$ cat src/rtl/jk_pkg.sv
// Shared types for the JK command driver: op encoding, FSM states, op-to-drive decode.
package jk_pkg;

  typedef enum logic [1:0] {
    JK_HOLD   = 2'b00,
    JK_RESET  = 2'b01,
    JK_SET    = 2'b10,
    JK_TOGGLE = 2'b11
  } jk_op_e;

  typedef enum logic {
    ST_IDLE  = 1'b0,
    ST_DRIVE = 1'b1
  } jk_state_e;

  // Returns {j, k} for an op.
  function automatic logic [1:0] jk_decode(input jk_op_e op);
    logic [1:0] jk;
    case (op)
      JK_HOLD:   jk = 2'b00;
      JK_RESET:  jk = 2'b01;
      JK_SET:    jk = 2'b10;
      JK_TOGGLE: jk = 2'b11;
      default:   jk = 2'b00;
    endcase
    return jk;
  endfunction

endpackage

$ cat src/rtl/jk_cmd_fifo.sv
// Command FIFO for the JK driver; show-ahead read, extra pointer bit separates full from empty.
module jk_cmd_fifo #(
  parameter int DEPTH = 4,
  parameter int W     = 6
) (
  input  logic         clk,
  input  logic         rst_n,
  input  logic         wr_en,
  input  logic [W-1:0] wr_data,
  input  logic         rd_en,
  output logic [W-1:0] rd_data,
  output logic         full,
  output logic         empty
);

  localparam int AW = $clog2(DEPTH);
  localparam logic [AW:0] PTR_ONE = {{AW{1'b0}}, 1'b1};

  logic [W-1:0] r_mem [DEPTH];
  logic [AW:0]  r_wr_ptr;
  logic [AW:0]  r_rd_ptr;
  logic         w_wr;
  logic         w_rd;

  assign empty = (r_wr_ptr == r_rd_ptr);
  assign full  = (r_wr_ptr[AW] != r_rd_ptr[AW]) &&
                 (r_wr_ptr[AW-1:0] == r_rd_ptr[AW-1:0]);
  assign w_wr  = wr_en && !full;
  assign w_rd  = rd_en && !empty;

  always_ff @(posedge clk or negedge rst_n) begin
    if (!rst_n) begin
      r_wr_ptr <= '0;
      r_rd_ptr <= '0;
    end else begin
      if (w_wr) r_wr_ptr <= r_wr_ptr + PTR_ONE;
      if (w_rd) r_rd_ptr <= r_rd_ptr + PTR_ONE;
    end
  end

  // Storage needs no reset: entries are only read once written.
  always_ff @(posedge clk) begin
    if (w_wr) r_mem[r_wr_ptr[AW-1:0]] <= wr_data;
  end

  assign rd_data = r_mem[r_rd_ptr[AW-1:0]];

endmodule

$ cat src/rtl/jk_cmd_driver.sv
// JK flop command sequencer: queues {op,count} commands and drives j/k for count cycles.
// Optional feedback checker compiled in with JK_CMD_CHECK_EN.
module jk_cmd_driver
  import jk_pkg::*;
#(
  parameter int DEPTH = 4,
  parameter int CNT_W = 4
) (
  input  logic             clk,
  input  logic             rst_n,
  input  logic             cmd_valid,
  output logic             cmd_ready,
  input  logic [1:0]       cmd_op,
  input  logic [CNT_W-1:0] cmd_count,
  output logic             j,
  output logic             k,
  output logic             busy,
  output logic             exp_q,
  input  logic             q_fb,
  input  logic             nq_fb,
  output logic             err
);

  localparam logic [CNT_W-1:0] CNT_ONE = CNT_W'(1);

  jk_state_e        r_state, w_state_nxt;
  logic             r_j, r_k, w_j_nxt, w_k_nxt;
  logic [CNT_W-1:0] r_remain, w_remain_nxt;
  logic             r_exp_q;
  logic             w_pop, w_full, w_empty;
  logic [CNT_W+1:0] w_head;
  logic [1:0]       w_head_jk;
  logic [CNT_W-1:0] w_head_cnt;

  jk_cmd_fifo #(.DEPTH(DEPTH), .W(CNT_W + 2)) u_fifo (
    .clk     (clk),
    .rst_n   (rst_n),
    .wr_en   (cmd_valid),
    .wr_data ({cmd_op, cmd_count}),
    .rd_en   (w_pop),
    .rd_data (w_head),
    .full    (w_full),
    .empty   (w_empty)
  );

  assign w_head_jk  = jk_decode(jk_op_e'(w_head[CNT_W+1:CNT_W]));
  assign w_head_cnt = (w_head[CNT_W-1:0] == '0) ? CNT_ONE : w_head[CNT_W-1:0];

  always_ff @(posedge clk or negedge rst_n) begin
    if (!rst_n) begin
      r_state  <= ST_IDLE;
      r_j      <= 1'b0;
      r_k      <= 1'b0;
      r_remain <= '0;
      r_exp_q  <= 1'b0;
    end else begin
      r_state  <= w_state_nxt;
      r_j      <= w_j_nxt;
      r_k      <= w_k_nxt;
      r_remain <= w_remain_nxt;
      // JK characteristic equation applied to the cycle just driven.
      if (r_state == ST_DRIVE) r_exp_q <= (r_j & ~r_exp_q) | (~r_k & r_exp_q);
    end
  end

  always_comb begin
    w_state_nxt  = r_state;
    w_j_nxt      = r_j;
    w_k_nxt      = r_k;
    w_remain_nxt = r_remain;
    w_pop        = 1'b0;
    case (r_state)
      ST_IDLE: begin
        w_j_nxt = 1'b0;
        w_k_nxt = 1'b0;
        if (!w_empty) begin
          w_pop                = 1'b1;
          {w_j_nxt, w_k_nxt}   = w_head_jk;
          w_remain_nxt         = w_head_cnt;
          w_state_nxt          = ST_DRIVE;
        end
      end
      ST_DRIVE: begin
        if (r_remain == CNT_ONE) begin
          if (!w_empty) begin
            w_pop              = 1'b1;
            {w_j_nxt, w_k_nxt} = w_head_jk;
            w_remain_nxt       = w_head_cnt;
          end else begin
            w_j_nxt      = 1'b0;
            w_k_nxt      = 1'b0;
            w_remain_nxt = '0;
            w_state_nxt  = ST_IDLE;
          end
        end else begin
          w_remain_nxt = r_remain - CNT_ONE;
        end
      end
      default: w_state_nxt = ST_IDLE;
    endcase
  end

  assign cmd_ready = !w_full;
  assign busy      = (r_state == ST_DRIVE) || !w_empty;
  assign j         = r_j;
  assign k         = r_k;
  assign exp_q     = r_exp_q;

`ifdef JK_CMD_CHECK_EN
  logic r_chk_pend;
  logic r_err;

  // Feedback reflects a drive cycle one cycle after that cycle ends.
  always_ff @(posedge clk or negedge rst_n) begin
    if (!rst_n) begin
      r_chk_pend <= 1'b0;
      r_err      <= 1'b0;
    end else begin
      r_chk_pend <= (r_state == ST_DRIVE);
      if (r_chk_pend && ((q_fb != r_exp_q) || (nq_fb == q_fb))) r_err <= 1'b1;
    end
  end

  assign err = r_err;
`else
  logic w_unused_fb;
  assign w_unused_fb = q_fb ^ nq_fb;
  assign err         = 1'b0;
`endif

endmodule

$ cat config.mk
export PLATFORM = asap7
export DESIGN_NAME = jk_cmd_driver
export DESIGN_NICKNAME = d
export VERILOG_FILES = /design/src/rtl/jk_pkg.sv /design/src/rtl/jk_cmd_fifo.sv /design/src/rtl/jk_cmd_driver.sv
export SDC_FILE = /design/constraint.sdc
export NUM_CORES = 1
export LEC_CHECK = 0
export BUFFER_PORTS_ARGS = -buffer_cell BUFx2_ASAP7_75t_R
export CORE_MARGIN = 1.5
export CORE_UTILIZATION = 55
export CORNER = TC
export DETAILED_ROUTE_END_ITERATION = 10
export PLACE_DENSITY = 0.79
export SLEW_MARGIN = 20
export SYNTH_ARGS = -nofsm -noshare
export SYNTH_HDL_FRONTEND = slang
export SYNTH_HIERARCHICAL = 1
export SYNTH_MINIMUM_KEEP_SIZE = 0
export SYNTH_SLANG_ARGS = --single-unit
$ cat constraint.sdc
# times in ps, capacitances in fF
create_clock -name clk -period 585 [get_ports clk]
set_input_delay 87.75 -clock clk [delete_from_list [all_inputs] [get_ports clk]]
set_output_delay 87.75 -clock clk [all_outputs]
set_load 3 [all_outputs]
* Yosys cells after proc, flatten, opt, wreduce, memory -nomap -nowiden
Memories as Yosys holds them, arrays and structs flattened. Index checks and enable logic that the tools add are counted.
Operators by class: $add $sub $neg 3, equality and inequality tests 9, mux-type cells 19, bitwise operators 6, reduce and logical (&&, ||, !) cells 8
Operators by type and width (number):
- $mux 4 | 4
- $mux 1 | 9
- $pmux 1 s2 | 4
- $pmux 2 s4 | 1
- $pmux 4 s2 | 1
- $add 3x1->3 const B | 2
- $eq 2x2->1 const B | 2
- $eq 4x1->1 const B | 1
- $logic_not 4->1 | 1
- $sub 4x1->4 const B | 1
- $eq 3x3->1 | 1
- $logic_and 1x1->1 | 3
- $not 1->1 | 3
- $and 1x1->1 | 2
- $eq 2x1->1 const B | 1
- $eq 2x2->1 | 1
- $logic_not 1->1 | 2
- $logic_not 2->1 | 1
- $ne 2x1->1 const B | 1
- $ne 2x2->1 const B | 1
- $logic_or 1x1->1 | 1
- $ne 1x1->1 | 1
- $or 1x1->1 | 1
Word-level totals: flip-flop bits (word level) 14, memory bits (writable) 24, output and inout port bits 6, logic and storage cells 53, memories kept 1
Memory list:
- u_fifo.r_mem | depth 4, bits a word 6, rd ports 1, clocked after memory_dff 0, write ports 1, line jk_cmd_fifo.sv:19 | logic [W-1:0] r_mem [DEPTH];

* Longest topological paths before layout
Gate-level depths: netlist (run 1).
depth in word-level cells 6, gate-level depth with buffers 8

* Hierarchy
Netlist (run 1), hierarchy kept.
By module, submodules not included:
- jk_cmd_fifo | times used 1, cells each 176, area an instance 22.847 um2, sequential area each 9.273 um2
- jk_cmd_driver | times used 1, cells each 51, area an instance 7.071 um2, sequential area each 3.033 um2

* Worst setup path after synthesis (run 1)
Ideal clock, no wire load.
path kind flip-flop to output port, start point register u_fifo.r_rd_ptr[1], end point output busy, arrival time 208.0 ps, data required time 497.2 ps, slack 289.2 ps, stages on the path, launching flop included 6, buffers on the path 2, path through DFFASRHQNx1 BUFx6f XNOR2x1 AND3x1 BUFx2 NAND2x1
Between the ends: longest elaborated chain between the ends 3
Ends and longest elaborated chain:
- from (decl) | line jk_cmd_fifo.sv:21 | logic [AW:0] r_rd_ptr;
- from (signal assigned) | line jk_cmd_fifo.sv:37 | if (w_rd) r_rd_ptr <= r_rd_ptr + PTR_ONE;
- $eq 3x3->1 | line jk_cmd_fifo.sv:25 | assign empty = (r_wr_ptr == r_rd_ptr);
- via w_empty | line jk_cmd_driver.sv:30 | logic w_pop, w_full, w_empty;
- $logic_not 1->1 | line jk_cmd_driver.sv:104 | assign busy = (r_state == ST_DRIVE) || !w_empty;
- $logic_or 1x1->1 | line jk_cmd_driver.sv:104
- to (decl) | line jk_cmd_driver.sv:17 | output logic busy,
The timed path passes the listed nets, and every way through them passes these cells.

* Final worst setup path (run 1)
Same ends and word-level chain as after synthesis.

==> qor.yml, run 1 <==
outcome: "finished, final reports clean"
design.core.area_um2: 51.6
synth-simple-area-share_pct: 21.5
design_area_um2: 32.5
drive_above_1_share_pct: 31.0
cp-start-kind: "flip-flop"
endpoint_kind: "primary output"
crit_type: "flip-flop to primary output"
grt-ovfl-total: 0
rsz0062_at_grt: "false"
r2r_start: "u_fifo/r_rd_ptr[1]$_DFFE_PN0P_"
area_growth_syn_to_layout_pct: 8.72
cts_htree_levels: 2
layout_min_cycle_time_ps: 438
synth-xor-area-share_pct: 5.46
seq_area_frac_synth_pct: 41.1
cts_resized: 0
drtIter0Drc: 53
drv_cap: 0
io_buffers: 13
ctsLongestPathBuffers: 2
dieArea_um2: 108
cts-root-buf: "BUFx2"
syn_inst: 227
ys.warnings.count: 33
ys_ff_latch: 38
finalCritPeriodShare_pct: 74.9
holdWs_ps: 29.2
ir_worst_vdd_mv: 2.75
holdBufCountCts: 0
layout.nets: 255
slew_viol_final: 0
r2r_cells: 6
hp-class: "primary input to asynchronous set/reset pin"
rows: 26
max_slew.worst_pin.slew_ps: 94.3
synth_fa_ha_area_share_pct: 0
grt_pass1_wl_um: 800
r2r-end: "u_fifo/r_rd_ptr[1]$_DFFE_PN0P_"
viasPerCell: 6.43
route.detailed.drc: 0
syn_avg_cell_area_um2: 0.132
clock-sinks: 38
power_density_nw_per_um2: 14400
regArea_um2: 12.3
gp_congestion: 0.503
ios: 17
path_max_fanout: 27
firstDrtPassIters: 3
crit_arrival_ps: 351
worstPathRequired_ps: 497
initial_core_util_pct: 58.0
clk_pin_slew_ps: 38
cts_buffers: 5
synth_compound_area_share_pct: 21.1
synthArstFlopShare_pct: 36.8
maxSlewHeadroom_pct: 70.5
diodes: 0
grtUsageTotal_pct: 5.72
finalClockSkew_ps: 4.64
setup_tns_ps: 0
insertion_delay_ps: 54
netlist_area_um2: 29.9
multiInputGateArea_um2: 14.4
grt_max_degree: 28
wl_um: 489
grt_pass1_vias: 1713
hold_violations: 0
synthFlopType: "DFFHQNx1"
power.leakage_nw: 23.6
hpwl_um: 354
place_area_um2: 31.5
routedWlPerCell_um: 1.65
die_h_um: 10.4
ant_nets: 0
vias: 1910
cts_tree: "done"
fillCellCount: 293
setup_viol: 0
synth_comb_area_leader: "simple AND/OR/NAND/NOR gates"
rrSetupSlack_ps: 243
cts_setup_buffers: 0
yosysUniqueCellTypes: 35
die_x_um: 10.4
max_freq_mhz: 2280
-- worst max path at each step --
stage	startpoint	endpoint	slack (ps)
detailed placement	u_fifo/r_rd_ptr[1]$_DFFE_PN0P_	busy	211
CTS	u_fifo/r_rd_ptr[1]$_DFFE_PN0P_	busy	143
global placement	u_fifo/r_rd_ptr[1]$_DFFE_PN0P_	busy	213
finish	u_fifo/r_rd_ptr[1]$_DFFE_PN0P_	busy	147
floorplan	u_fifo/r_rd_ptr[1]$_DFFE_PN0P_	busy	289
global route	u_fifo/r_rd_ptr[1]$_DFFE_PN0P_	busy	127
-- per-layer routing --
| metal | part of all wire (%) | up-vias | routed length (um) | track usage [%] |
|---|---|---|---|---|
| M1 | - | 766 | - | - |
| M2 | 38 | 1039 | 187 | 12.5 |
| M3 | 50 | 95 | 246 | 11.4 |
| M4 | 9.2 | 10 | 45 | 2.26 |
| M5 | 2.0 | 0 | 10 | 1.60 |
| M6 | 0 | 0 | 0 | 0 |
| M7 | 0 | - | 0 | 0 |
-- power breakdown --
part | internal, W | total [W] | switching (W) | leakage (nW)
registers | 0.000140 | 0.000173 | 0.0000331 | 8.01
logic | 0.000120 | 0.000240 | 0.000119 | 14.3
clock network | 0.0000294 | 0.0000568 | 0.0000274 | 1.27
-- logic make-up (layout without fill, tap and decap cells) --
logic type,after synthesis,in the layout
other cells,3,15
xor+xnor,10,10
simple gates,67,67
flops,38,38
compound gates,58,58
buf+inv,51,57
-- state kept, by name, summed over array words and instances (netlist names) --
name,flops
u_fifo/r_wr_ptr,3
k,1
r_state,1
r_remain,4
u_fifo/r_rd_ptr,3
u_fifo/r_mem,24
j,1
exp_q,1
-- cell usage in the layout (no fill, tap or decap), drive strengths merged --
master and count:
INV 36, AO21 27, NAND2 25, DFFHQN 24, BUF 21, OA21 15
DFFASRHQN 14, TIEHI 14, AND4 12, AND3 11, OA211 7, XNOR2 7
OR3 5, NOR2 5, XOR2 3, AO221 3, OR4 3, AND2 3
OAI21 2, NAND3 2, OA31 1, OAI22 1, AOI21 1, TIELO 1
AO31 1, OR5 1
-- critical path, stage by stage, from the launching register on --
cell	delay (ps)
DFFASRHQNx1	62
BUFx3	47
XNOR2x1	48
AND3x1	64
NAND2x1	36
BUFx2	36
-- layout make-up --
| type | count | area share, % |
|---|---|---|
| Clock buffer | 7 | 2.82 |
| Sequential cell | 38 | 37.8 |
| Timing Repair Buffer | 14 | 3.18 |
| Inverter | 35 | 5.02 |
| Tap cell | 52 | 4.66 |
| Clock inverter | 1 | 0.224 |
| Multi-Input combinational cell | 135 | 44.2 |
| Tie cell | 15 | 2.02 |
-- synthesized netlist by cell type (5+ instances only) --
| cell | n | share of area, % |
|---|---|---|
| DFFASRHQNx1 | 14 | 18 |
| NAND2x1 | 25 | 7.3 |
| INVx1 | 33 | 4.8 |
| AO21x2 | 12 | 4.1 |
| OA21x2 | 15 | 5.1 |
| OR3x1 | 5 | 1.5 |
| DFFHQNx1 | 24 | 23 |
| AO21x1 | 15 | 4.4 |
| AND3x1 | 11 | 3.2 |
| BUFx2 | 10 | 2.4 |
| XNOR2x2 | 5 | 2.7 |
| AND4x1 | 12 | 4.1 |
| OA211x2 | 7 | 2.7 |
-- per-stage QoR --
step / setup slack (ps) / cells / power, W / utilization (%)
after floorplan: 289 / 239 / 0.000403 / -
after global placement: 213 / 289 / 0.000413 / 61.2
after detailed placement: 211 / 289 / 0.000417 / 61.2
after CTS: 143 / 297 / 0.000471 / 63.1
after global routing: 127 / 297 / 0.000486 / 63.1
final: 147 / 297 / 0.000469 / 63.1
Note: power is estimated with default switching activity, not from simulation.
==> run 2: changes to the inputs <==
--- a/config.mk
+++ b/config.mk
@@ -7,10 +7,10 @@
 export LEC_CHECK = 0
 export BUFFER_PORTS_ARGS = -buffer_cell BUFx2_ASAP7_75t_R
 export CORE_MARGIN = 1.5
-export CORE_UTILIZATION = 55
+export CORE_UTILIZATION = 54
 export CORNER = TC
 export DETAILED_ROUTE_END_ITERATION = 10
-export PLACE_DENSITY = 0.79
+export PLACE_DENSITY = 0.8
 export SLEW_MARGIN = 20
 export SYNTH_ARGS = -nofsm -noshare
 export SYNTH_HDL_FRONTEND = slang
==> constraint.sdc (replaced) <==
# times in ps, capacitances in fF
create_clock -name clk -period 360 [get_ports clk]
set_input_delay 54 -clock clk [delete_from_list [all_inputs] [get_ports clk]]
set_output_delay 54 -clock clk [all_outputs]
set_load 3 [all_outputs]
==> run 2 against run 1 <==
Design area up 0.40%. Sequential share of layout area decreased by 0.15 points. Largest power group unchanged. First-iteration DRC count decreased by 47%. Clock skew is 1.2 ps higher. Critical path type unchanged. Critical path depth down 1. Count of clock-buffer cells in the layout stayed put.
==> qor.yml, run 2 (synthesis results as in run 1) <==
hpwl_um: 346
die_h_um: 10.4
slowest_delay_ps: 73
setup_tns_ps: 0
grtUsageTotal_pct: 5.23
hold_violations: 0
grt_pass1_vias: 1725
fillCellCount: 306
clock-sinks: 38
crit_type: "flip-flop to primary output"
insertion_delay_ps: 53
ios: 17
power_density_nw_per_um2: 22700
grt_pass1_wl_um: 749
slowest_stage: "DFFASRHQNx1"
path_max_fanout: 8
clk_pin_slew_ps: 36
ir_worst_vdd_mv: 4.12
rsz0062_at_grt: "false"
grt_max_degree: 27
area_growth_syn_to_layout_pct: 9.16
layout_min_cycle_time_ps: 338
crit_arrival_ps: 284
drtIter0Drc: 28
die_x_um: 10.4
final_cell_mix: "INVx1, NAND2x1, DFFHQNx1"
design.core.area_um2: 53.9
r2r_cells: 7
layout.nets: 260
hp-class: "primary input to asynchronous set/reset pin"
cts_tree: "done"
ctsLongestPathBuffers: 2
maxSlewHeadroom_pct: 72.3
power_w: 0.000742
cts_htree_levels: 2
final_common_cell: "INVx1"
setup_viol: 0
finalCritPeriodShare_pct: 94.0
slew_viol_final: 0
drv_cap: 0
power.leakage_nw: 23.5
viasPerCell: 6.21
drive_above_1_share_pct: 32.8
grt-ovfl-total: 0
critPathBufInv: 1
route.m4.wl_um: 30
cts_setup_buffers: 0
dieArea_um2: 109
wl_m3_um: 216
rows: 27
cp-start-kind: "flip-flop"
ant_nets: 0
max_freq_mhz: 2960
routedWlPerCell_um: 1.47
rrSetupSlack_ps: 70
path_cells: "XNOR2x1, AND3x2, NAND2x1, BUFx2"
wl_um: 448
r2r-end: "r_remain[0]$_DFFE_PN0P_"
outcome: "finished, final reports clean"
largest_reg_flops: 24
firstDrtPassIters: 2
path_delay_family: "simple AND/OR/NAND/NOR gates"
finalClockSkew_ps: 5.84
cts-root-buf: "BUFx2"
cts_buffers: 5
cp_num_cells: 4
initial_core_util_pct: 55.5
route.detailed.drc: 0
gp_congestion: 0.523
critPathLaunch: "u_fifo/r_rd_ptr[1]$_DFFE_PN0P_"
diodes: 0
vias: 1888
worstPathRequired_ps: 306
io_buffers: 13
endpoint: "busy"
max_slew.worst_pin.slew_ps: 88.5
m2_length_um: 190
r2r_start: "u_fifo/r_rd_ptr[1]$_DFFE_PN0P_"
endpoint_kind: "primary output"
top_layer: "M5"
run 2: cell types whose count changed in the layout (fill, tap and decap cells not counted), sizes merged:
cell | before | now
BUF | 21 | 26
run 2: worst min path at each step:
stage | from | endpoint | slack (ps) | cells after the start
floorplan | rst_n | exp_q$_DFFE_PN0P_ | 33 | 0
global placement | k$_DFFE_PN0P_ | k$_DFFE_PN0P_ | 60 | 1
detailed placement | rst_n | u_fifo/r_wr_ptr[0]$_DFFE_PN0P_ | 61 | 1
CTS | rst_n | r_remain[3]$_DFFE_PN0P_ | 13 | 2
global route | rst_n | r_remain[3]$_DFFE_PN0P_ | 13 | 2
finish | rst_n | r_remain[3]$_DFFE_PN0P_ | 15 | 2
run 2: worst register-to-register path, delay by kind of cell, from the launching register on:
kind,cells,stage delay (ps)
simple gates,3,66
flops,1,71
compound gates,3,90
buf+inv,1,50
run 2: layer usage:
metal	vias up	track usage [%]
M1	777	-
M2	1045	11.2
M3	55	10.6
M4	11	1.90
M5	0	1.74
M6	0	0
M7	-	0
run 2: report_power, final:
| part | internal, W | leakage [nW] | total (W) | switching (W) |
|---|---|---|---|---|
| logic | 0.000205 | 14.9 | 0.000406 | 0.000201 |
| clock network | 0.0000231 | 0.622 | 0.0000637 | 0.0000406 |
| registers | 0.000227 | 8.01 | 0.000272 | 0.0000450 |
run 2: timing repair:
item,in CTS,in global routing
endpoints found under the hold margin,14,0
endpoints found under the setup margin,0,1
resized for setup,0,1
hold buffers,1,0
run 2: layout make-up:
class,count,area [um^2],area share [%]
clock buffer,7,0.554,1.70
clock inverter,1,0.0729,0.223
inverter,35,1.63,5.00
multi-input combinational,135,14.4,44.1
sequential,38,12.3,37.7
tap,54,1.57,4.82
tie,15,0.656,2.01
timing repair buffer,19,1.46,4.46
run 2: per-stage QoR:
step / std cells / hold slack (ps) / cell area [um^2] / util [%] / worst slack, ps
6_report: 304 / 14.7 / 32.7 / 60.6 / 21.7
4_1_cts: 304 / 12.8 / 32.6 / 60.5 / 2.58
5_1_grt: 304 / 12.8 / 32.7 / 60.6 / 9.09
2_1_floorplan: 239 / 32.8 / 30.4 / - / 67.0
3_3_place_gp: 295 / 60.2 / 31.9 / 59.2 / 67.1
3_5_place_dp: 295 / 61.1 / 31.9 / 59.2 / 65.5
==> run 3: changes to the inputs <==
--- a/config.mk
+++ b/config.mk
@@ -14,6 +14,4 @@
 export SLEW_MARGIN = 20
 export SYNTH_ARGS = -nofsm -noshare
 export SYNTH_HDL_FRONTEND = slang
-export SYNTH_HIERARCHICAL = 1
-export SYNTH_MINIMUM_KEEP_SIZE = 0
 export SYNTH_SLANG_ARGS = --single-unit
==> run 3 against run 2 <==
Critical path depth up 1. Register-to-register slack worse by 31 ps. Design area shrank 2.5%. Sequential power up 7%. Global-route usage decreased by 0.066 points. First-iteration DRC count is 7.1% higher. Flip-flop and latch count stayed put. Core utilization increased by 1.2 points. Maximum frequency fell by 2.4%. Final cell count is 6.9% lower. Largest cell class unchanged. Highest routed layer unchanged.
==> qor.yml, run 3 <==
final_cell_mix: "AO21x1, DFFHQNx1, NAND2x1"
r2r_cells: 4
layout_min_cycle_time_ps: 347
maxSlewHeadroom_pct: 62.7
yosysUniqueCellTypes: 34
setup_viol: 0
p_int_w: 0.000465
design.core.area_um2: 51.6
power_w: 0.000745
postLayoutCoreUtil_pct: 61.7
grt_pass1_wl_um: 729
layout.nets: 242
syn_avg_cell_area_um2: 0.144
synth_top_area_share_pct: 23.8
diodes: 0
max_freq_mhz: 2890
stdcell_count: 283
hold_violations: 0
largest_reg_flops: 24
slew_viol_final: 0
routedWlPerCell_um: 1.53
pwr-share-seq_pct: 39.0
ys.warnings.count: 1
ios: 17
vias: 1763
gp_congestion: 0.522
insertion_delay_ps: 54
area_growth_syn_to_layout_pct: 8.02
firstDrtPassIters: 3
outcome: "finished, final reports clean"
grt_pass1_vias: 1672
cp-start-kind: "flip-flop"
max_slew.worst_pin.slew_ps: 119
ys_ff_latch: 38
power_density_nw_per_um2: 23400
clk_pin_slew_ps: 36
design_area_um2: 31.8
critPathLaunch: "u_fifo.r_rd_ptr[1]$_DFFE_PN0P_"
ctsLongestPathBuffers: 2
setup_tns_ps: 0
syn_inst: 205
rsz0062_at_grt: "false"
synthFlopType: "DFFHQNx1"
crit_arrival_ps: 293
netlist_area_um2: 29.5
synthArstFlopShare_pct: 36.8
placed_cells: 272
m2_length_um: 180
die_h_um: 10.4
finalClockSkew_ps: 6.27
synth_top_cells_by_area: "DFFHQNx1, DFFASRHQNx1, AO21x1"
clkPwrFrac_pct: 8.1
synth_commonest_cells: "AO21x1, DFFHQNx1, NAND2x1"
switchingPower_w: 0.000280
die_x_um: 10.4
cts_tree: "done"
clock-sinks: 38
route.m4.wl_um: 27
ant_nets: 0
crit_type: "flip-flop to primary output"
power.leakage_nw: 22.4
cts_htree_levels: 2
path_max_fanout: 25
finalCritPeriodShare_pct: 96.3
initial_core_util_pct: 57.2
r2r_start: "u_fifo.r_wr_ptr[1]$_DFFE_PN0P_"
endpoint_kind: "primary output"
drv_cap: 0
wl_um: 434
grt_max_degree: 26
ir_worst_vdd_mv: 4.52
synth_fa_ha_area_share_pct: 0
hpwl_um: 317
worstPathRequired_ps: 306
viasPerCell: 6.23
power_frac_comb_pct: 52.9
io_buffers: 13
synth_comb_area_leader: "compound AO/OA/AOI/OAI gates"
wl_m3_um: 215
drive_above_1_share_pct: 36.8
yosysTopAreaCell: "DFFHQNx1"
cts-root-buf: "BUFx2"
hp-class: "primary input to asynchronous set/reset pin"
dieArea_um2: 108
route.detailed.drc: 0
seq_area_frac_synth_pct: 41.8
grtUsageTotal_pct: 5.17
fillCellCount: 282
synth-xor-area-share_pct: 6.09
synth_compound_area_share_pct: 21.8
cts_buffers: 5
rows: 26
drtIter0Drc: 30
grt-ovfl-total: 0
synth-simple-area-share_pct: 21.1
swShare_pct: 37.5
place_area_um2: 30.9
## run 3: final cells by class
class	count	area (um^2)	share of cell area, %
inverters	21	0.933	2.93
flip-flops and latches	38	12.3	38.7
tie cells	15	0.656	2.06
repair buffers	18	1.43	4.49
multi-input cells	132	14.4	45.4
clock buffers	7	0.554	1.74
well taps	52	1.52	4.76
## run 3: logic make-up (layout without fill, tap and decap cells)
group,after synthesis,in the layout
AOI/OAI and AO/OA,62,62
and+or+nand+nor,59,59
DFF,38,38
buffers and inverters,33,46
xor gates and xnor gates,11,11
other,2,15
## run 3: worst paths after layout
kind                                                  end  slack, ps
setup / recovery                                     busy         13
hold / removal                    r_remain[1]$_DFFE_PN0P_         12
setup reg to reg             u_fifo.r_mem[2][3]$_DFFE_PP_         39
hold reg to reg              u_fifo.r_mem[2][2]$_DFFE_PP_         64
max in group asynchronous  u_fifo.r_wr_ptr[0]$_DFFE_PN0P_        322
min in group clk             u_fifo.r_mem[0][2]$_DFFE_PP_         21
## run 3: repair_timing
action / CTS / global route
hold buffers: 1 / 0
resized for setup: 0 / 0
setup endpoints to repair: 0 / 1
hold endpoints to repair: 6 / 0
setup buffers: 0 / 3
## run 3: metal layers
layer  part of all wire, %  global-route usage, %
M3                      50                   10.4
M5                     2.5                   1.87
M6                       0                      0
M2                      41                   11.1
M7                       0                      0
M4                     6.2                   1.66
## run 3: through the flow
stage,setup slack [ps],hold slack (ps)
floorplan,106,32.8
global placement,36.8,62.1
detailed placement,35.8,62.1
CTS,8.27,13.5
global route,0.791,10.7
finish,13.5,11.9
## run 3: worst max-delay path, stage by stage (launching register included)
cell	delay (ps)
DFFASRHQNx1	73
BUFx6f	35
XNOR2x2	44
AND3x4	36
NAND2x2	18
BUFx2	30
## run 3: power groups by stage
stage          registers [W]  logic [W]  clock network, W
2_1_floorplan       0.000280   0.000394                 0
4_1_cts             0.000296   0.000382         0.0000604
3_3_place_gp        0.000300   0.000377                 0
3_5_place_dp        0.000301   0.000381                 0
5_1_grt             0.000295   0.000412         0.0000634
6_report            0.000291   0.000394         0.0000601
